--- config.mk ---
export PLATFORM = ihp-sg13g2
export DESIGN_NAME = shifter_pipe
export DESIGN_NICKNAME = d
export VERILOG_FILES = /design/src/rtl/shifter_pipe.sv
export SDC_FILE = /design/constraint.sdc
export NUM_CORES = 1
export LEC_CHECK = 0
export ABC_AREA = 1
export CORE_MARGIN = 22
export CORE_UTILIZATION = 45
export DETAILED_ROUTE_END_ITERATION = 8
export DONT_BUFFER_PORTS = 1
export SYNTH_ARGS = -nofsm -noshare
export SYNTH_HDL_FRONTEND = slang
export SYNTH_SLANG_ARGS = --single-unit
--- constraint.sdc ---
create_clock -name clk_i -period 3.78 [get_ports clk_i]
set_input_delay 0.378 -clock clk_i [delete_from_list [all_inputs] [get_ports clk_i]]
set_output_delay 0.378 -clock clk_i [all_outputs]
set_load 0.02 [all_outputs]
--- src/rtl/shifter_pipe.sv ---
// Pipelined log-shifter (SLL/SRL/SRA/ROL/ROR) with valid/ready on both sides.
// Define SHIFTER_PIPE_TAG_EN to carry a TAG_W-bit sideband tag alongside each item.
module shifter_pipe #(
    parameter int unsigned XLEN   = 32,
    parameter int unsigned STAGES = 2,
    parameter int unsigned TAG_W  = 5
) (
    input  logic                    clk_i,
    input  logic                    rst_i,
    input  logic                    in_valid_i,
    output logic                    in_ready_o,
    input  logic [XLEN-1:0]         in_a_i,
    input  logic [$clog2(XLEN)-1:0] in_shamt_i,
    input  logic [2:0]              in_op_i,
`ifdef SHIFTER_PIPE_TAG_EN
    input  logic [TAG_W-1:0]        in_tag_i,
    output logic [TAG_W-1:0]        out_tag_o,
`endif
    output logic                    out_valid_o,
    input  logic                    out_ready_i,
    output logic [XLEN-1:0]         out_data_o
);
    localparam int unsigned L    = $clog2(XLEN);
    localparam int unsigned CtlN = (STAGES > 1) ? STAGES - 1 : 1;

    localparam logic [2:0] OpSll = 3'b000;
    localparam logic [2:0] OpSrl = 3'b001;
    localparam logic [2:0] OpSra = 3'b011;
    localparam logic [2:0] OpRol = 3'b100;
    localparam logic [2:0] OpRor = 3'b101;

    if (XLEN < 8 || XLEN > 64 || (XLEN & (XLEN - 1)) != 0 || STAGES < 1 || STAGES > L ||
        TAG_W < 1) begin : g_bad_params
        $error("shifter_pipe: unsupported parameter combination");
    end

    // One log-shifter level: shift by 2^k. SRA fill uses the current MSB, which
    // earlier SRA levels have kept equal to the original sign bit.
    function automatic logic [XLEN-1:0] shift_level(input logic [XLEN-1:0] x,
                                                     input logic [2:0] op,
                                                     input int unsigned k);
        int unsigned sh;
        sh = 32'd1 << k;
        case (op)
            OpSll:   shift_level = x << sh;
            OpSrl:   shift_level = x >> sh;
            OpSra:   shift_level = $signed(x) >>> sh;
            OpRol:   shift_level = (x << sh) | (x >> (XLEN - sh));
            OpRor:   shift_level = (x >> sh) | (x << (XLEN - sh));
            default: shift_level = x;
        endcase
    endfunction

    function automatic logic [XLEN-1:0] shift_stage(input logic [XLEN-1:0] x,
                                                     input logic [2:0] op,
                                                     input logic [L-1:0] shamt,
                                                     input int unsigned lo,
                                                     input int unsigned hi);
        logic [XLEN-1:0] r;
        r = x;
        for (int unsigned k = 0; k < L; k++) begin
            if (k >= lo && k < hi && shamt[k]) r = shift_level(r, op, k);
        end
        return r;
    endfunction

    logic [STAGES-1:0] v_q;
    logic [STAGES-1:0] load;
    logic [STAGES-1:0] src_v;
    logic [XLEN-1:0]   data_q    [STAGES];
    logic [XLEN-1:0]   src_data  [STAGES];
    logic [XLEN-1:0]   res       [STAGES];
    logic [2:0]        src_op    [STAGES];
    logic [L-1:0]      src_shamt [STAGES];
    logic [2:0]        op_q      [CtlN];
    logic [L-1:0]      shamt_q   [CtlN];

    // A stage loads when empty or when its downstream neighbour takes its item.
    always_comb begin
        logic acc;
        load = '0;
        acc  = out_ready_i;
        for (int s = int'(STAGES) - 1; s >= 0; s--) begin
            acc     = !v_q[s] || acc;
            load[s] = acc;
        end
    end

    assign in_ready_o = load[0] && !rst_i;

    always_comb begin
        src_v[0]     = in_valid_i;
        src_data[0]  = in_a_i;
        src_op[0]    = in_op_i;
        src_shamt[0] = in_shamt_i;
        for (int s = 1; s < int'(STAGES); s++) begin
            src_v[s]     = v_q[s-1];
            src_data[s]  = data_q[s-1];
            src_op[s]    = op_q[s-1];
            src_shamt[s] = shamt_q[s-1];
        end
    end

    for (genvar s = 0; s < STAGES; s++) begin : g_stage
        localparam int unsigned Lo = (s * L) / STAGES;
        localparam int unsigned Hi = ((s + 1) * L) / STAGES;
        assign res[s] = shift_stage(src_data[s], src_op[s], src_shamt[s], Lo, Hi);
    end

    always_ff @(posedge clk_i or posedge rst_i) begin
        if (rst_i) begin
            v_q <= '0;
            for (int s = 0; s < int'(STAGES); s++) data_q[s] <= '0;
            for (int s = 0; s < int'(CtlN); s++) begin
                op_q[s]    <= '0;
                shamt_q[s] <= '0;
            end
        end else begin
            for (int s = 0; s < int'(STAGES); s++) begin
                if (load[s]) begin
                    v_q[s] <= src_v[s];
                    if (src_v[s]) data_q[s] <= res[s];
                end
            end
            for (int s = 0; s < int'(STAGES) - 1; s++) begin
                if (load[s] && src_v[s]) begin
                    op_q[s]    <= src_op[s];
                    shamt_q[s] <= src_shamt[s];
                end
            end
        end
    end

`ifdef SHIFTER_PIPE_TAG_EN
    logic [TAG_W-1:0] tag_q [STAGES];

    always_ff @(posedge clk_i or posedge rst_i) begin
        if (rst_i) begin
            for (int s = 0; s < int'(STAGES); s++) tag_q[s] <= '0;
        end else begin
            if (load[0] && in_valid_i) tag_q[0] <= in_tag_i;
            for (int s = 1; s < int'(STAGES); s++) begin
                if (load[s] && v_q[s-1]) tag_q[s] <= tag_q[s-1];
            end
        end
    end

    assign out_tag_o = tag_q[STAGES-1];
`endif

    assign out_valid_o = v_q[STAGES-1];
    assign out_data_o  = data_q[STAGES-1];

endmodule

== Yosys cells after proc, flatten, opt, wreduce, memory -nomap -nowiden ==
Index checks and enable logic that the tools add are counted.
Operators by class
  bitwise operators: 9
  multiplexer cells: 10
  reduce and logical (&&, ||, !) cells: 12
  equal/unequal tests: 8
Operator list (number)
  $pmux W32 S5: 4
  $mux W32: 5
  $pmux W32 S4: 1
  $or A16 B32 Y32: 1
  $or A24 B32 Y32: 1
  $or A28 B32 Y32: 1
  $or A30 B32 Y32: 1
  $or A31 B32 Y32: 1
  $or A32 B1 Y32: 1
  $or A32 B2 Y32: 1
  $or A32 B4 Y32: 1
  $or A32 B8 Y32: 1
  $eq A3 B3 Y1 const B: 4
  $eq A3 B1 Y1 const B: 2
  $eq A3 B2 Y1 const B: 2
  $logic_not A3 Y1: 2
  $reduce_and A2 Y1: 2
  $logic_not A1 Y1: 3
  $logic_and A1 B1 Y1: 2
  $logic_or A1 B1 Y1: 2
  $reduce_or A2 Y1: 1
Storage, ports and cells
  register bits after elaboration: 74
  output and inout bits: 34
  word-level logic and storage cells: 45
  input port bits: 44

== Depth between registers and ports, before layout ==
  depth after elaboration: 9
  depth in mapped cells: 16
  gate-level depth less buffers: 13

== Worst setup path before layout ==
OpenSTA, ideal clock, no wires.
  kind: input to register
  start: in in_op_i[1]
  end: reg data_q[37] in the netlist's numbering
  arrival time: 1157 ps
  path buffers: 3
  stages on the path: 9
  data required time: 3653 ps
  slack: 2496 ps
  cells stage by stage: buf_4 > nor2_1 > buf_2 > buf_2 > a22oi_1 > o21ai_1 > nand2_1 > and3_1 > o21ai_1
On the way
  longest elaborated chain between the ends: 6
  elaborated cells between the ends (all ways): 11
  those cells by class: eq/ne: 4; mux: 4; bitwise: 2; reduce/logical: 1
RTL lines
  start: declaration: RTL line 14  | input logic [2:0] in_op_i,
  $eq A3 B3 Y1, or another cell as far along: RTL line 44  | case (op)
  $pmux W32 S5: RTL line 44
  $mux W32: RTL line 62  | if (k >= lo && k < hi && shamt[k]) r = shift_level(r, op, k);
  $or A30 B32 Y32 or $or A32 B2 Y32 (tied branches): RTL line 49, 48
  $pmux W32 S5: RTL line 44
  $mux W32 (*): RTL line 62
  end signal: indexed assignment: RTL line 122  | if (src_v[s]) data_q[s] <= res[s];
  end: declaration: RTL line 70  | logic [XLEN-1:0] data_q [STAGES];
Every way passes the cells marked *; elsewhere a longest branch is shown, timed or not.
A chain may end at the register's enable or synchronous reset.

== Worst setup path in the final report ==
  start: reg op_q[1] in the netlist's numbering
  end: reg data_q, in the netlist out_data_o[22]
On the way
  longest elaborated chain between the ends: 9
  elaborated cells between the ends (all ways): 15
  those cells by class: eq/ne: 4; mux: 6; bitwise: 3; reduce/logical: 2
RTL lines
  start: declaration: RTL line 75  | logic [2:0] op_q [CtlN];
  start signal: indexed assignment: RTL line 127  | op_q[s] <= src_op[s];
  $eq A3 B3 Y1, or another cell as far along: RTL line 44
  $pmux W32 S5: RTL line 44
  $mux W32: RTL line 62
  $or A24 B32 Y32 or $or A32 B8 Y32 (tied branches): RTL line 49, 48
  $pmux W32 S5: RTL line 44
  $mux W32: RTL line 62
  $or A16 B32 Y32: RTL line 48, 49
  $pmux W32 S4: RTL line 44
  $mux W32 (*): RTL line 62
Marked as above.

==> metrics.md <==
| Metric | Value |
|---|---|
| Die area | `0.04980 mm2` |
| Initial DRC count | `460` |
| Syn Area/Cell | `11.75 um2` |
| Sequential power share | `44.1%` |
| R2R Path Start | `op_q[1]` |
| Antenna cell count | `0` |
| Status | `finished, violations left` |
| Pre-CTS WS | `1.846 ns` |
| CTS Hold Bufs | `0` |
| Via/cell ratio | `6.570` |
| Sequential cell area fraction in the yosys report | `24.42%` |
| Worst Reg2Reg Path Length in Cells | `13` |
| # Taps | `0` |
| Max cap viols | `0` |
| I/O Buffers | `0` |
| Max-fanout violation count | `1` |
| Synth area leaders | `dfrbpq_1 24%, nand2_1 15%, nand2_2 13%` |
| Crit-path cells | `buf_1, nand2_2, buf_1, inv_4, buf_1, buf_1, buf_1, a21oi_1, nand3_1, nand2_1, a21oi_2, nand2_2, nand2_2` |
| R2r setup slk | `1.85 ns` |
| Int Pwr | `2.222 mW` |
| Post-CTS sizing | `0` |
| Failing checks | `fanout limit` |
| Initial antenna violation count | `0` |
| RSZ-0062 raised after global routing | `false` |
| Crit Path Category | `reg2reg` |
| Worst setup EP type | `flop` |
| Synth-to-layout area growth | `-0.3893%` |
| I/O Pins | `78` |
| Die Y | `223.2 um` |
| Mapped cell area | `0.01444 mm2` |
| Arr. time, crit path | `2.13 ns` |
| Via Count | `8127` |
| Pins over their slew limit | `0` |
| Root Buffer | `buf_8` |
| TritonCTS Sinks | `72` |
| Logic pwr share | `28.6%` |
| Worst-path maximum fanout | `8` |
| Share of Yosys cell area claimed by the top area cell type | `24.42%` |
| Leading area contributor after synthesis | `dfrbpq_1` |
| Overall Power | `3.304 mW` |
| Hold Crit Endpoint | `v_q[1]` |
| Hold path depth | `1` |
| Synth cell types | `26` |
| Peak VDD IR | `0.009615 V` |
| Endpoints failing setup | `0` |
| Final Critical Period | `1.933 ns` |
| Cell Rows | `47` |
| Final wirelength | `33170 um` |
| Largest stage delay, worst path | `0.26 ns` |
| Post-CTS setup buffer count | `0` |
| Synthesis-stage register bit count | `72` |
| Via count of the first global-routing pass | `7860` |
| CTS buffer count | `17` |
| DRT Pass-1 Iters | `5` |
| YS warnings | `1` |
| Gr ovfl total | `0` |
| Slowest stage cell on the critical path | `dfrbpq_1` |
| Placer's final routability congestion estimate | `0.5365` |
| Net count after synthesis | `1273` |
| Pwr per Cell Area | `229.6 mW/mm2` |
| Final nets | `1275` |
| ANT nets after route | `0` |
| Actual slew at the worst max-slew pin | `0.3059 ns` |
| Worst R2R End | `out_data_o[22]` |
| Share of layout cells above drive strength 1 | `19.48%` |
| Max Clk Rate | `517.2 MHz` |
| Syn Inst Count | `1229` |
| First-pass GRT wire length | `51560 um` |
| Clk pwr share | `27.4%` |
| Latest clock arrival within the worst-skew pair | `0.31 ns` |
| Cell mode on critical path | `buf_1` |
| Core Area | `0.03181 mm2` |
| Final worst path period share | `51.15%` |
| Critical Path RT | `3.97 ns` |
| H-tree depth | `4` |
| Reg clk slew, reported paths | `0.03 ns` |
| Starting Density | `45.41%` |
| Static Leak | `1144 nW` |
| Hold Path Class | `in2reg` |
| Relative slew slack | `87.80%` |
| Final setup margin | `1.847 ns` |
| Skew final | `0.01312 ns` |
| WL per Instance | `26.81 um` |
| Max clock buf depth | `2` |
| HP Start | `out_ready_i` |
| Switching share of total power | `32.71%` |
| DP HPWL | `26950 um` |
| Fin Setup TNS | `0 ns` |
| CP Launch Type | `flop` |
| Tot GR Track Use | `8.953%` |
| Die Wd | `223.2 um` |
| Final routed DRC violation total | `0` |
| Largest net degree at the start of global routing | `26` |
| Switch Pwr | `1.081 mW` |
| Hold Vio Cnt, Final | `0` |
| TritonCTS clock tree | `done` |
-- how the worst max path moves through the flow --
| stage | slack [ns] | startpoint | end |
|---|---|---|---|
| final | 1.85 | op_q[1] | out_data_o[22] |
| after global routing | 1.77 | op_q[1] | out_data_o[31] |
| after CTS | 1.92 | op_q[1] | out_data_o[31] |
| after detailed placement | 1.85 | in_op_i[0] | data_q[47] |
| after global placement | 1.89 | in_op_i[0] | data_q[43] |
| after floorplan | 1.94 | rst_i | data_q[32] |
-- layout by cell type (no fill, tap or decap), drive strengths merged --
cell / netlist / final
dfrbpq: 72 / 72
nor2b: 8 / 8
inv: 44 / 52
nor3: 3 / 3
nand2: 477 / 477
nor2: 46 / 46
a21oi: 119 / 119
and3: 20 / 20
buf: 134 / 136
a21o: 11 / 11
o21ai: 100 / 100
a22oi: 30 / 30
nand3: 146 / 146
nand2b: 17 / 17
-- power groups by stage --
stage,logic [mW],registers (mW),clock network (mW)
floorplan,0.991,1.31,0
global placement,0.919,1.47,0
detailed placement,0.928,1.47,0
CTS,0.933,1.47,0.922
global route,1.04,1.48,0.954
finish,0.944,1.46,0.904
-- state kept, by name, indices dropped and copies added (netlist names) --
name / cells
data_q: 32
shamt_q: 3
op_q: 3
v_q: 2
out_data_o: 32
-- Yosys cell counts, drive strengths merged --
library cell,n
nand2b,17
nor3,3
dfrbpq,72
nand3,146
o21ai,100
a22oi,30
a21oi,119
inv,44
buf,134
nor2b,8
and3,20
nor2,46
a21o,11
nand2,477
dlygate4sd2,2
-- cell type report --
type / count / area [um2]
clock inverters: 8 / 43.55
clock buffers: 17 / 749.3
repair buffers: 119 / 865.5
fillers: 2059 / 17420
multi-input cells: 977 / 8923
flip-flops and latches: 72 / 3527
inverters: 44 / 279.4
-- cell families after synthesis --
| group | count (synthesis) | share of synthesized area (%) |
|---|---|---|
| flops | 72 | 24.42 |
| compound gates | 260 | 18.18 |
| simple gates | 717 | 43.59 |
| buf+inv | 180 | 13.81 |
-- metrics by stage --
| step | hold slack, ns | instances | utilization [%] | cell area (um2) |
|---|---|---|---|---|
| after floorplan | 0.2681 | 1229 | - | 14440 |
| after global placement | 0.2876 | 1212 | 42.74 | 13600 |
| after detailed placement | 0.2910 | 1212 | 42.74 | 13600 |
| after CTS | 0.1385 | 1237 | 45.23 | 14390 |
| after global routing | 0.1268 | 1237 | 45.23 | 14390 |
| final | 0.1552 | 1237 | 45.23 | 14390 |
-- routing by layer --
metal   up-vias  GRT usage, %  wire, um
Metal1     4075             -         -
Metal3      324         14.99     15600
Metal2     3718         21.19     15740
Metal4       10        0.3246      1785
Metal5        -             0        43
-- critical path: cells and delay by family, from the launching register on --
| family | cells | cell delay (ns) |
|---|---|---|
| AND/OR/NAND/NOR | 5 | 0.45 |
| flip-flops | 1 | 0.26 |
| AO/OA/AOI/OAI | 2 | 0.18 |
| buffers and inverters | 6 | 0.92 |
Power figures use the tool's default switching activity.
